## src/rtl/ladybird_bus_arbiter.sv

```systemverilog
// Purpose : round-robin arbiter sharing one memory bus between fetch (req 0) and data/MMU (req 1),
//           with an owner FIFO that routes in-order responses back to the requester that issued them.
// Latency : zero-cycle request path (req->m_req, m_gnt->gnt) and response path (m_data_gnt->data_gnt).
// Backpressure: m_gnt low holds the winner locked until accepted; DEPTH outstanding blocks new requests.
//
// Ports:
//   clk, anrst                 clock, async active-low reset
//   reqN/addrN/wdataN/wstrbN   requester N transaction (fields stable until gntN)
//   gntN                       requester N accepted this cycle
//   data_gntN, rdataN          response for requester N (rdataN always mirrors m_rdata)
//   m_req/m_addr/m_wdata/m_wstrb, m_gnt          downstream request handshake
//   m_data_gnt, m_rdata        downstream in-order response
//   outstanding                owner FIFO occupancy
//   err                        sticky: response seen with no transaction outstanding
module ladybird_bus_arbiter #(
  parameter int XLEN  = 32,
  parameter int DEPTH = 4
) (
  input  logic                     clk,
  input  logic                     anrst,
  input  logic                     req0,
  input  logic [XLEN-1:0]          addr0,
  input  logic [XLEN-1:0]          wdata0,
  input  logic [XLEN/8-1:0]        wstrb0,
  input  logic                     req1,
  input  logic [XLEN-1:0]          addr1,
  input  logic [XLEN-1:0]          wdata1,
  input  logic [XLEN/8-1:0]        wstrb1,
  output logic                     gnt0,
  output logic                     gnt1,
  output logic                     data_gnt0,
  output logic                     data_gnt1,
  output logic [XLEN-1:0]          rdata0,
  output logic [XLEN-1:0]          rdata1,
  output logic                     m_req,
  output logic [XLEN-1:0]          m_addr,
  output logic [XLEN-1:0]          m_wdata,
  output logic [XLEN/8-1:0]        m_wstrb,
  input  logic                     m_gnt,
  input  logic                     m_data_gnt,
  input  logic [XLEN-1:0]          m_rdata,
  output logic [$clog2(DEPTH):0]   outstanding,
  output logic                     err
);

  localparam int PW = $clog2(DEPTH);
  localparam int CW = PW + 1;
  localparam logic [PW-1:0] PTR_ONE = PW'(1);
  localparam logic [CW-1:0] CNT_ONE = CW'(1);
  localparam logic [CW-1:0] CNT_MAX = CW'(DEPTH);

  // Lock state: once a request is presented but not accepted, selection freezes
  // so the downstream never sees the request fields change mid-handshake.
  typedef enum logic {ARB_OPEN, ARB_LOCKED} arb_state_e;

  arb_state_e        state_q, state_d;
  logic              lock_id_q, lock_id_d;
  logic              last_q, last_d;
  logic [DEPTH-1:0]  owner_q;
  logic [PW-1:0]     head_q, head_d;
  logic [PW-1:0]     tail_q, tail_d;
  logic [CW-1:0]     cnt_q, cnt_d;
  logic              err_q, err_d;

  logic sel;
  logic req_sel;
  logic full;
  logic empty;
  logic accept;
  logic pop;
  logic head_owner;

  // Requester selection
  always_comb begin
    sel = 1'b0;
    if (state_q == ARB_LOCKED) begin
      sel = lock_id_q;
    end else if (req0 && req1) begin
      sel = ~last_q;
    end else if (req1) begin
      sel = 1'b1;
    end
  end

  assign req_sel    = sel ? req1 : req0;
  assign full       = (cnt_q == CNT_MAX);
  assign empty      = (cnt_q == '0);
  // Full blocks the push even if a pop lands this cycle: no m_data_gnt -> m_gnt path.
  assign m_req      = req_sel & ~full;
  assign accept     = m_req & m_gnt;
  assign pop        = m_data_gnt & ~empty;
  assign head_owner = owner_q[head_q];

  assign m_addr  = sel ? addr1  : addr0;
  assign m_wdata = sel ? wdata1 : wdata0;
  assign m_wstrb = sel ? wstrb1 : wstrb0;

  assign gnt0 = accept & ~sel;
  assign gnt1 = accept &  sel;

  assign data_gnt0 = pop & ~head_owner;
  assign data_gnt1 = pop &  head_owner;
  assign rdata0    = m_rdata;
  assign rdata1    = m_rdata;

  assign outstanding = cnt_q;
  assign err         = err_q;

  // Lock FSM next state
  always_comb begin
    state_d   = state_q;
    lock_id_d = lock_id_q;
    if (accept) begin
      state_d = ARB_OPEN;
    end else if (m_req) begin
      state_d   = ARB_LOCKED;
      lock_id_d = sel;
    end
  end

  // FIFO bookkeeping, round-robin history and error flag
  always_comb begin
    last_d = last_q;
    head_d = head_q;
    tail_d = tail_q;
    cnt_d  = cnt_q;
    err_d  = err_q | (m_data_gnt & empty);
    if (accept) begin
      last_d = sel;
      tail_d = tail_q + PTR_ONE;
    end
    if (pop) begin
      head_d = head_q + PTR_ONE;
    end
    case ({accept, pop})
      2'b10:   cnt_d = cnt_q + CNT_ONE;
      2'b01:   cnt_d = cnt_q - CNT_ONE;
      default: cnt_d = cnt_q;
    endcase
  end

  always_ff @(posedge clk or negedge anrst) begin
    if (!anrst) begin
      state_q   <= ARB_OPEN;
      lock_id_q <= 1'b0;
      last_q    <= 1'b1;
      head_q    <= '0;
      tail_q    <= '0;
      cnt_q     <= '0;
      err_q     <= 1'b0;
      owner_q   <= '0;
    end else begin
      state_q   <= state_d;
      lock_id_q <= lock_id_d;
      last_q    <= last_d;
      head_q    <= head_d;
      tail_q    <= tail_d;
      cnt_q     <= cnt_d;
      err_q     <= err_d;
      if (accept) begin
        owner_q[tail_q] <= sel;
      end
    end
  end

endmodule

```

## config.mk

```make
export PLATFORM = asap7
export DESIGN_NAME = ladybird_bus_arbiter
export DESIGN_NICKNAME = d
export VERILOG_FILES = /design/src/rtl/ladybird_bus_arbiter.sv
export SDC_FILE = /design/constraint.sdc
export NUM_CORES = 1
export LEC_CHECK = 0
export BUFFER_PORTS_ARGS = -buffer_cell BUFx2_ASAP7_75t_R
export CORE_ASPECT_RATIO = 0.5
export CORE_MARGIN = 1
export CORE_UTILIZATION = 35
export CORNER = TC
export DETAILED_ROUTE_END_ITERATION = 10
export PLACE_DENSITY = 0.89
export SLEW_MARGIN = 20
export SYNTH_ARGS = -nofsm -noshare
export SYNTH_HDL_FRONTEND = slang
export SYNTH_SLANG_ARGS = --single-unit
```

## constraint.sdc

```tcl
# times in ps, capacitances in fF
create_clock -name clk -period 280 [get_ports clk]
set_input_delay 56 -clock clk [delete_from_list [all_inputs] [get_ports clk]]
set_output_delay 56 -clock clk [all_outputs]
set_load 2 [all_outputs]
```

==> results of run 1 <==
## registers in the layout (all words and copies together), names as in the netlist
name and flops:
owner_q 4, last_q 1, state_q 1, tail_q 2
err 1, lock_id_q 1, outstanding 3, head_q 2
## where the power goes
group	total [mW]	internal (mW)	switching, mW
sequential	0.136	0.108	0.0285
combinational	0.957	0.516	0.441
clock	0.0553	0.0343	0.0211
total	1.15	0.658	0.491
## metrics by stage
| step | setup WS [ps] | power (mW) |
|---|---|---|
| 2_1_floorplan | 13.9 | 0.810 |
| 5_1_grt | -54.7 | 1.20 |
| 3_3_place_gp | -5.37 | 1.05 |
| 3_5_place_dp | -5.08 | 1.06 |
| 6_report | -49.8 | 1.15 |
| 4_1_cts | -44.3 | 1.14 |
## critical path, stage by stage, from the launching register on
cell and delay (ps):
DFFASRHQNx1 63, BUFx3 27, AOI21x1 17, BUFx10 32
AND2x2 30, AO21x1 21, BUFx2 22
## synth_stat cells, drive strengths merged
library cell	count	area, um^2
NOR2	5	0.437
AOI211	2	0.350
AND3	3	0.262
TIEHI	1	0.0437
AND2	76	6.82
OR3	5	0.437
AOI21	5	0.583
OR4	1	0.102
AO211	1	0.233
DFFASRHQN	15	5.69
AO221	1	0.146
OA211	1	0.117
AO21	72	6.30
BUF	79	6.07
OA21	7	0.714
AND4	4	0.437
AO32	1	0.117
OA22	1	0.146
NAND2	5	0.496
INV	14	0.612
XNOR2	5	0.802
## worst max-delay path by stage
stage	from	to	slack, ps	cells after the start
after floorplan	state_q$_DFFE_PN0P_	m_addr[0]	14	5
after global placement	req0	m_wdata[28]	-5	8
after detailed placement	req0	m_addr[7]	-5	8
after CTS	last_q$_DFFE_PN1P_	m_addr[6]	-44	6
after global routing	last_q$_DFFE_PN1P_	m_addr[9]	-55	6
final	state_q$_DFFE_PN0P_	m_addr[9]	-50	6
## per-layer routing
layer / up-vias / share of wire, % / track usage [%]
M7: - / 0 / 0
M6: 6 / 5.1 / 4.88
M5: 74 / 14 / 6.48
M4: 197 / 14 / 3.70
M3: 332 / 39 / 16.2
M2: 1572 / 28 / 17.5
M1: 1278 / - / -
## logic make-up (layout without fill, tap and decap cells)
logic type | count (synthesis) | after routing
AND/OR/NAND/NOR | 99 | 99
flip-flops | 15 | 15
buffers and inverters | 93 | 258
XOR/XNOR | 5 | 5
AO/OA/AOI/OAI | 91 | 91
other | 1 | 15
## final cells by class
| cell class | count | area, um^2 | share of cell area [%] |
|---|---|---|---|
| Tap cell | 48 | 1.40 | 3.04 |
| Multi-Input combinational cell | 195 | 18.7 | 40.6 |
| Timing Repair Buffer | 240 | 18.4 | 40.1 |
| Clock buffer | 4 | 0.510 | 1.11 |
| Inverter | 14 | 0.612 | 1.33 |
| Sequential cell | 15 | 5.69 | 12.4 |
| Tie cell | 15 | 0.656 | 1.43 |
## repair_timing
action | in CTS | in global routing
setup endpoints to repair | 73 | 73
gates resized for setup | 10 | 3
setup buffers | 6 | 2
cloned | 0 | 0
pin swaps | 5 | 2
==> summary.md, run 1 <==
| Metric | Value |
|---|---|
| Outcome | complete, but fails checks |
| Failing checks | negative setup slack |
| First-pass GRT wire length | 1620 um |
| Final Hold Viols | 0 |
| Gpl congestion | 0.601 |
| FP Rows | 24 |
| Worst vdd ir | 0.00566 V |
| Placed Area | 44.3 um^2 |
| Wirelength per Cell | 2.00 um |
| Gr ovfl total | 0 |
| Most common cell after layout, fill and taps aside | BUFx2 |
| Post-CTS Hold Fix Bufs | 0 |
| Avg Inst Size Synth | 0.102 um^2 |
| I/O pin total | 315 |
| Non-filler cells, final | 531 |
| Number of clock buffers inserted by TritonCTS | 3 |
| CP required | 224 ps |
| Die area | 132 um^2 |
| Hpwl dp | 905 um |
| Routed wl M3 | 411 um |
| M2 wire length | 293 um |
| Synth warn | 1 |
| Mapped cell area | 30.9 um^2 |
| Worst hold path class | primary input to asynchronous set/reset pin |
| Total GRT Usage | 9.40% |
| Worst R2R Path Depth | 8 |
| Final net count | 658 |
| Max_cap viols | 0 |
| Drt drc | 0 |
| Total negative setup slack | -3050 ps |
| Adder-cell share of the synthesized area | 0% |
| Largest family of logic cells by synthesized area | simple AND/OR/NAND/NOR gates |
| Clk sinks | 15 |
| Nature of the critical path endpoint | output pin |
| Flops & latches, synth | 15 |
| Register area share after synthesis | 18.4% |
| Min Clock Period, post-route | 330 ps |
| Cells after DPL | 519 |
| Xor-xnor portion of the synthesized cell area | 2.59% |
| PD cells | 25000 mW/mm^2 |
| Post-layout util | 53.6% |
| Die Span X | 15.3 um |
| Launching point of the worst reg2reg path | lock_id_q$_DFFE_PN0P_ |
| Clk root buf | BUFx4 |
| Simple-gate portion of the synthesized area | 29.1% |
| Post-synthesis compound-gate area fraction | 28.2% |
| Vias in the first global route | 3401 |
| Max-slew headroom | 78.9% |
| RSZ-0062 raised after global routing | yes |
| Drt via density | 6.51 |
| Min Hold Slack | 8.75 ps |
| Flop2flop setup slack | 14 ps |
| Fillers | 481 |
| Worst Tran Pin Value | 67.6 ps |
| Critical path arrival | 274 ps |
| Fraction of layout cells with a size suffix above 1 | 70.6% |
| Die Ht | 8.65 um |
| Synthesized netlist cell count | 304 |
| Core area | 85.7 um^2 |
| P&R area growth vs syn | 48.8% |
| Fmax | 3030 MHz |
| Drt total wl | 1060 um |
| R2R Path End | outstanding[1]$_DFFE_PN0P_ |
| Initial Utilization | 36.1% |
| Htree depth | 1 |
| Static Leak | 39.0 nW |
| Commonest non-fill, non-tap cells in the layout | 212 x BUFx2, 72 x AND2x2, 71 x AO21x1, 21 x BUFx3 |
| Clock Skew | 2.17 ps |
| Initial DRC count | 74 |
| Distinct cells, synth | 26 |
| Final Cycle Share | 118% |
| 1st-pass router iterations | 2 |
| Clock slew at reported path FFs | 19 ps |
| M4 Wirelength | 153 um |
| Worst skew pair latency | 50 ps |
| Setup violators final | 73 |
| Number of antenna diodes | 0 |
| TritonCTS clock tree | built |
| Design area | 46.0 um^2 |
| Antenna viol nets, final | 0 |
| Largest net degree at the start of global routing | 39 |
| Fin. max-slew vios | 0 |
| Vias | 3459 |
| Crit Path Category | flip-flop to output pin |
| PortBufs | 218 |
| Final setup margin | -49.8 ps |
| Clock buffer depth | 2 |
| CP Max Fanout | 38 |
| CP startpoint kind | flip-flop |
(Power assumes the default switching activity.)
==> inputs of run 2 (changes only) <==
--- a/config.mk
+++ b/config.mk
@@ -7,9 +7,8 @@
 export LEC_CHECK = 0
-export BUFFER_PORTS_ARGS = -buffer_cell BUFx2_ASAP7_75t_R
-export CORE_ASPECT_RATIO = 0.5
-export CORE_MARGIN = 1
-export CORE_UTILIZATION = 35
+export CORE_AREA = 1 1 9.9 10.1
 export CORNER = TC
 export DETAILED_ROUTE_END_ITERATION = 10
-export PLACE_DENSITY = 0.89
+export DIE_AREA = 0 0 10.9 11.1
+export DONT_BUFFER_PORTS = 1
+export PLACE_DENSITY = 0.61
 export SLEW_MARGIN = 20
==> constraint.sdc (replaced) <==
# times in ps, capacitances in fF
create_clock -name clk -period 280 [get_ports clk]
set_input_delay 28 -clock clk [delete_from_list [all_inputs] [get_ports clk]]
set_output_delay 28 -clock clk [all_outputs]
set_load 2 [all_outputs]
==> summary.md, run 2 (synthesized netlist as in run 1, its figures left out) <==
| Metric | Value |
|---|---|
| Outcome | complete, but fails checks (unchanged) |
| Failing checks | negative setup slack (unchanged) |
| Drt drc | 0 (unchanged) |
| Static Leak | 25.4 nW (was 39.0 nW) |
| CP Max Fanout | 11 (was 38) |
| Clock slew at reported path FFs | 26 ps (was 19 ps) |
| FP Rows | 33 (was 24) |
| Launching point of the worst reg2reg path | lock_id_q$_DFFE_PN0P_ (unchanged) |
| Worst skew pair latency | 42 ps (was 50 ps) |
| Hpwl dp | 819 um (was 905 um) |
| R2R Path End | owner_q[1]$_DFFE_PN0P_ (was outstanding[1]$_DFFE_PN0P_) |
| Drt via density | 7.57 (was 6.51) |
| Crit Path Category | flip-flop to output pin (unchanged) |
| Min Hold Slack | 1.70 ps (was 8.75 ps) |
| Max FFs per register | 4 (unchanged) |
| CP startpoint kind | flip-flop (unchanged) |
| Wirelength per Cell | 3.03 um (was 2.00 um) |
| Fin. max-slew vios | 0 (unchanged) |
| Pint | 543 uW (was 658 uW) |
| PortBufs | 0 (was 218) |
| Clk sinks | 15 (unchanged) |
| Gr ovfl total | 0 (unchanged) |
| Initial Utilization | 39.2% (was 36.1%) |
| Antenna viol nets, final | 0 (unchanged) |
| Final Cycle Share | 101% (was 118%) |
| Total negative setup slack | -51.4 ps (was -3050 ps) |
| Clk root buf | BUFx2 (was BUFx4) |
| Min Clock Period, post-route | 284 ps (was 330 ps) |
| Vias in the first global route | 2393 (was 3401) |
| Slowest-stage cell, CP | DFFASRHQNx1 (unchanged) |
| Combinational Power Share | 82.5% (was 83.3%) |
| Largest net degree at the start of global routing | 54 (was 39) |
| Buf/Inv on CP | 2 (was 3) |
| Pwr Total | 1.01 mW (was 1.15 mW) |
| Setup violators final | 30 (was 73) |
| Sw frac | 46.1% (was 42.7%) |
| First-pass GRT wire length | 1320 um (was 1620 um) |
| RSZ-0062 raised after global routing | yes (unchanged) |
| Number of antenna diodes | 0 (unchanged) |
| Delay-heaviest family, CP | flip-flops (was buffers and inverters) |
| Most common cell after layout, fill and taps aside | AO21x1 (was BUFx2) |
| TritonCTS clock tree | built (unchanged) |
| Final Hold Viols | 0 (unchanged) |
| Design area | 31.9 um^2 (was 46.0 um^2) |
| Die area | 121 um^2 (was 132 um^2) |
| Vias | 2513 (was 3459) |
| Number of clock buffers inserted by TritonCTS | 3 (unchanged) |
| Clock power frac | 3.4% (was 4.8%) |
| Post-layout util | 40.4% (was 53.6%) |
| Dpl ws | 20.1 ps (was -5.08 ps) |
| Max-slew headroom | 79.6% (was 78.9%) |
| M2 wire length | 265 um (was 293 um) |
| Gpl congestion | 0.514 (was 0.601) |
| CP Depth | 6 (unchanged) |
| Fraction of layout cells with a size suffix above 1 | 49.6% (was 70.6%) |
| Worst hold path class | primary input to asynchronous set/reset pin (unchanged) |
| Die Span X | 10.9 um (was 15.3 um) |
| CP cell instances | NOR2x1, AOI21x1, BUFx6f, BUFx12f, AND2x2, AO21x2 (was BUFx3, AOI21x1, BUFx10, AND2x2, AO21x1, BUFx2) |
| Critical Path End | m_addr[4] (was m_addr[9]) |
| Fmax | 3520 MHz (was 3030 MHz) |
| Flop2flop setup slack | 31 ps (was 14 ps) |
| Final net count | 441 (was 658) |
| Reg power frac | 14.2% (was 11.9%) |
| Total GRT Usage | 8.71% (was 9.40%) |
| Nature of the critical path endpoint | output pin (unchanged) |
| M4 Wirelength | 186 um (was 153 um) |
| Placed Area | 27.9 um^2 (was 44.3 um^2) |
| Worst setup path startpoint | lock_id_q$_DFFE_PN0P_ (was state_q$_DFFE_PN0P_) |
| Reg with most FFs | owner_q (unchanged) |
| Worst vdd ir | 0.00747 V (was 0.00566 V) |
| PD cells | 31600 mW/mm^2 (was 25000 mW/mm^2) |
| Core area | 78.9 um^2 (was 85.7 um^2) |
| Worst R2R Path Depth | 7 (was 8) |
| P&R area growth vs syn | 3.11% (was 48.8%) |
| Non-filler cells, final | 332 (was 531) |
| 1st-pass router iterations | 4 (was 2) |
| Drt total wl | 1010 um (was 1060 um) |
| Worst Tran Pin Value | 65.4 ps (was 67.6 ps) |
| I/O pin total | 315 (unchanged) |
| Final setup margin | -3.99 ps (was -49.8 ps) |
| P_sw | 464 uW (was 491 uW) |
| Routed wl M3 | 390 um (was 411 um) |
| Clock Skew | 2.79 ps (was 2.17 ps) |
| Commonest non-fill, non-tap cells in the layout | 62 x AO21x1, 60 x AND2x2, 16 x AND2x4, 15 x DFFASRHQNx1, 15 x TIEHIx1 (was 212 x BUFx2, 72 x AND2x2, 71 x AO21x1, 21 x BUFx3) |
| Crit-path max cell delay | 72 ps (was 63 ps) |
| Die Ht | 11.1 um (was 8.65 um) |
| Cells after DPL | 309 (was 519) |
| Max_cap viols | 0 (unchanged) |
| CP required | 252 ps (was 224 ps) |
| Initial DRC count | 53 (was 74) |
| Htree depth | 1 (unchanged) |
| Critical path arrival | 256 ps (was 274 ps) |
| Clock buffer depth | 2 (unchanged) |
## run 2: repair_timing
action	in CTS	in global routing
pin swaps	1	6
gates cloned	0	5
resized for setup	8	40
hold buffers	4	0
hold endpoints to repair	18	0
setup buffers	2	8
setup endpoints to repair	70	70
## run 2: per-layer routing
metal | part of all wire [%] | GRT usage (%) | vias up
M5 | 13 | 6.12 | 58
M2 | 26 | 13.9 | 1158
M7 | 0 | 0 | -
M6 | 2.9 | 2.72 | 0
M3 | 39 | 14.5 | 282
M4 | 18 | 7.62 | 171
M1 | - | - | 844
## run 2: power groups by stage
stage                     Sequential, mW  Combinational, mW  Clock [mW]
after floorplan                    0.143              0.667           0
after global placement             0.147              0.663           0
after detailed placement           0.148              0.667           0
after CTS                          0.143              0.688      0.0347
after global routing               0.145              0.862      0.0368
final                              0.143              0.830      0.0340
## run 2: area by class of cell
type,instances,area (um^2)
sequential,15,5.69
fill,389,47.0
clock buffer,4,0.292
timing repair buffer,23,3.24
tie,15,0.656
multi-input combinational,195,19.5
tap,66,1.92
inverter,14,0.612
## run 2: how the worst min path moves through the flow
stage | to | slack (ps) | startpoint
floorplan | last_q$_DFFE_PN1P_ | 1 | anrst
global placement | last_q$_DFFE_PN1P_ | 3 | anrst
detailed placement | last_q$_DFFE_PN1P_ | 4 | anrst
CTS | owner_q[3]$_DFFE_PN0P_ | 2 | anrst
global route | head_q[0]$_DFFE_PN0P_ | 0.9 | anrst
finish | owner_q[3]$_DFFE_PN0P_ | 2 | anrst
==> inputs of run 3 (changes only) <==
CORE_AREA = not set   (was 1 1 9.9 10.1)
CORE_ASPECT_RATIO = 0.5   (was not set)
CORE_MARGIN = 1   (was not set)
CORE_UTILIZATION = 45   (was not set)
CTS_BUF_LIST = BUFx16f_ASAP7_75t_R   (was not set)
DIE_AREA = not set   (was 0 0 10.9 11.1)
PLACE_DENSITY = 0.67   (was 0.61)
==> summary.md, run 3 (synthesized netlist as in run 1, its figures left out) <==
| Metric | Value |
|---|---|
| Outcome | complete, but fails checks (unchanged) |
| Failing checks | negative hold slack (was negative setup slack) |
| Min Hold Slack | -0.185 ps (was 1.70 ps) |
| Most common cell after layout, fill and taps aside | AND2x2 (was AO21x1) |
| Vias in the first global route | 2585 (was 2393) |
| Core area | 66.1 um^2 (was 78.9 um^2) |
| Fraction of layout cells with a size suffix above 1 | 45.3% (was 49.6%) |
| Fin. max-slew vios | 0 (unchanged) |
| Die Span X | 13.7 um (was 10.9 um) |
| Cells after DPL | 285 (was 309) |
| Nature of the critical path endpoint | output pin (unchanged) |
| Gpl congestion | 0.621 (was 0.514) |
| Gr ovfl total | 0 (unchanged) |
| 1st-pass router iterations | 3 (was 4) |
| Antenna viol nets, final | 0 (unchanged) |
| Number of antenna diodes | 0 (unchanged) |
| Crit-path max cell delay | 73 ps (was 72 ps) |
| Initial Utilization | 46.7% (was 39.2%) |
| Final Hold Viols | 4 (was 0) |
| Clk root buf | BUFx16f (was BUFx2) |
| Number of clock buffers inserted by TritonCTS | 3 (unchanged) |
| Max-slew headroom | 78.8% (was 79.6%) |
| First-pass GRT wire length | 1320 um (about the same) |
| CP required | 252 ps (about the same) |
| Max FFs per register | 4 (unchanged) |
| PortBufs | 0 (unchanged) |
| Worst skew pair latency | 36 ps (was 42 ps) |
| Clk sinks | 15 (unchanged) |
| P&R area growth vs syn | -6.23% (was 3.11%) |
| Drt total wl | 956 um (was 1010 um) |
| Worst Tran Pin Value | 67.8 ps (was 65.4 ps) |
| Wirelength per Cell | 3.23 um (was 3.03 um) |
| CP Max Fanout | 29 (was 11) |
| Max_cap viols | 0 (unchanged) |
| Crit Path Category | flip-flop to output pin (unchanged) |
| Initial DRC count | 74 (was 53) |
| Clock buffer depth | 2 (unchanged) |
| CP cell instances | NOR2x1, AOI21x1, BUFx5, AND2x2, AO21x1 (was NOR2x1, AOI21x1, BUFx6f, BUFx12f, AND2x2, AO21x2) |
| RSZ-0062 raised after global routing | yes (unchanged) |
| Clock slew at reported path FFs | 9 ps (was 26 ps) |
| Drt drc | 0 (unchanged) |
| Setup violators final | 0 (was 30) |
| Worst vdd ir | 0.00812 V (was 0.00747 V) |
| Clock Skew | 1.28 ps (was 2.79 ps) |
| Non-filler cells, final | 296 (was 332) |
| Fmax | 3590 MHz (was 3520 MHz) |
| Dpl ws | 24.4 ps (was 20.1 ps) |
| Drt via density | 8.45 (was 7.57) |
| Htree depth | 1 (unchanged) |
| Final setup margin | 1.29 ps (was -3.99 ps) |
| FP Rows | 21 (was 33) |
| Die Ht | 7.86 um (was 11.1 um) |
| Largest net degree at the start of global routing | 44 (was 54) |
| Register area | 5.69 um^2 (unchanged) |
| TritonCTS clock tree | built (unchanged) |
| Final net count | 429 (was 441) |
| Area of the multi-input gates | 18.6 um^2 (was 19.5 um^2) |
| Buf/Inv on CP | 1 (was 2) |
| CP startpoint kind | flip-flop (unchanged) |
| Slowest-stage cell, CP | DFFASRHQNx1 (unchanged) |
| Worst hold path class | primary input to asynchronous set/reset pin (unchanged) |
| Critical path arrival | 251 ps (was 256 ps) |
| Vias | 2502 (was 2513) |
| Hpwl dp | 827 um (was 819 um) |
| I/O pin total | 315 (unchanged) |
| Total GRT Usage | 9.76% (was 8.71%) |
| Commonest non-fill, non-tap cells in the layout | 73 x AND2x2, 66 x AO21x1, 15 x DFFASRHQNx1, 15 x TIEHIx1, 14 x INVx1 (was 62 x AO21x1, 60 x AND2x2, 16 x AND2x4, 15 x DFFASRHQNx1, 15 x TIEHIx1) |
| Static Leak | 22.4 nW (was 25.4 nW) |
| Total negative setup slack | 0 ps (was -51.4 ps) |
| Min Clock Period, post-route | 279 ps (was 284 ps) |
| PD cells | 32500 mW/mm^2 (was 31600 mW/mm^2) |
| Fillers | 343 (was 389) |
| Reg with most FFs | owner_q (unchanged) |
| Die area | 108 um^2 (was 121 um^2) |
| Final Cycle Share | 99.5% (was 101%) |
| Pwr Total | 943 uW (was 1.01 mW) |
| Delay-heaviest family, CP | flip-flops (unchanged) |
## run 3: cell count changes in the layout (fill, tap and decap cells not counted)
cell     change
NAND2x2      -1
NAND2x1      +1
BUFx16f      +3
AO21x1       +4
BUFx5        +1
BUFx2        -6
BUFx3        -4
INVx2        +1
AND2x4      -13
BUFx10       +1
AND2x2      +13
BUFx6f       -2
BUFx12f      -6
AO21x2       -4
## run 3: final timing paths
kind / startpoint / endpoint / slack, ps / cells past startpoint
min reg2reg: owner_q[1]$_DFFE_PN0P_ / owner_q[1]$_DFFE_PN0P_ / 59 / 1
max: state_q$_DFFE_PN0P_ / m_wdata[15] / 1 / 5
max reg2reg: outstanding[0]$_DFFE_PN0P_ / owner_q[3]$_DFFE_PN0P_ / 33 / 5
min in group clk: m_data_gnt / outstanding[2]$_DFFE_PN0P_ / 9 / 2
min: anrst / outstanding[2]$_DFFE_PN0P_ / -0.2 / 1
max in group asynchronous: anrst / last_q$_DFFE_PN1P_ / 242 / 1
## run 3: routing by layer
metal	vias to the layer above	GRT usage, %	routed length (um)
M7	-	0.579	6
M6	8	1.05	10
M5	25	9.88	207
M4	272	9.46	190
M3	289	14.7	309
M2	1088	15.0	231
M1	820	-	-
## run 3: timing repair
item | in CTS | in global routing
resized for setup | 1 | 7
setup endpoints to repair | 68 | 68
hold buffers | 2 | 0
endpoints found under the hold margin | 16 | 0
setup buffers | 5 | 0
cloned | 0 | 0
## run 3: per-stage QoR
step           utilization, %  instance area, um^2
2_1_floorplan               -                 31.5
3_3_place_gp             41.2                 27.2
3_5_place_dp             41.2                 27.2
4_1_cts                  43.6                 28.9
5_1_grt                  43.8                 29.0
6_report                 43.8                 29.0
## run 3: layout make-up
cell class | instances | area share, %
well taps | 42 | 4.23
flip-flops and latches | 15 | 19.6
inverters | 14 | 2.11
multi-input cells | 195 | 64.1
clock buffers | 3 | 3.32
clock inverters | 1 | 0.201
tie cells | 15 | 2.26
repair buffers | 11 | 4.12
## run 3: power by group
group / total, mW / switching, mW / internal, mW
Clock: 0.102 / 0.0270 / 0.0749
Combinational: 0.695 / 0.373 / 0.322
Sequential: 0.146 / 0.0374 / 0.109
Total: 0.943 / 0.438 / 0.505
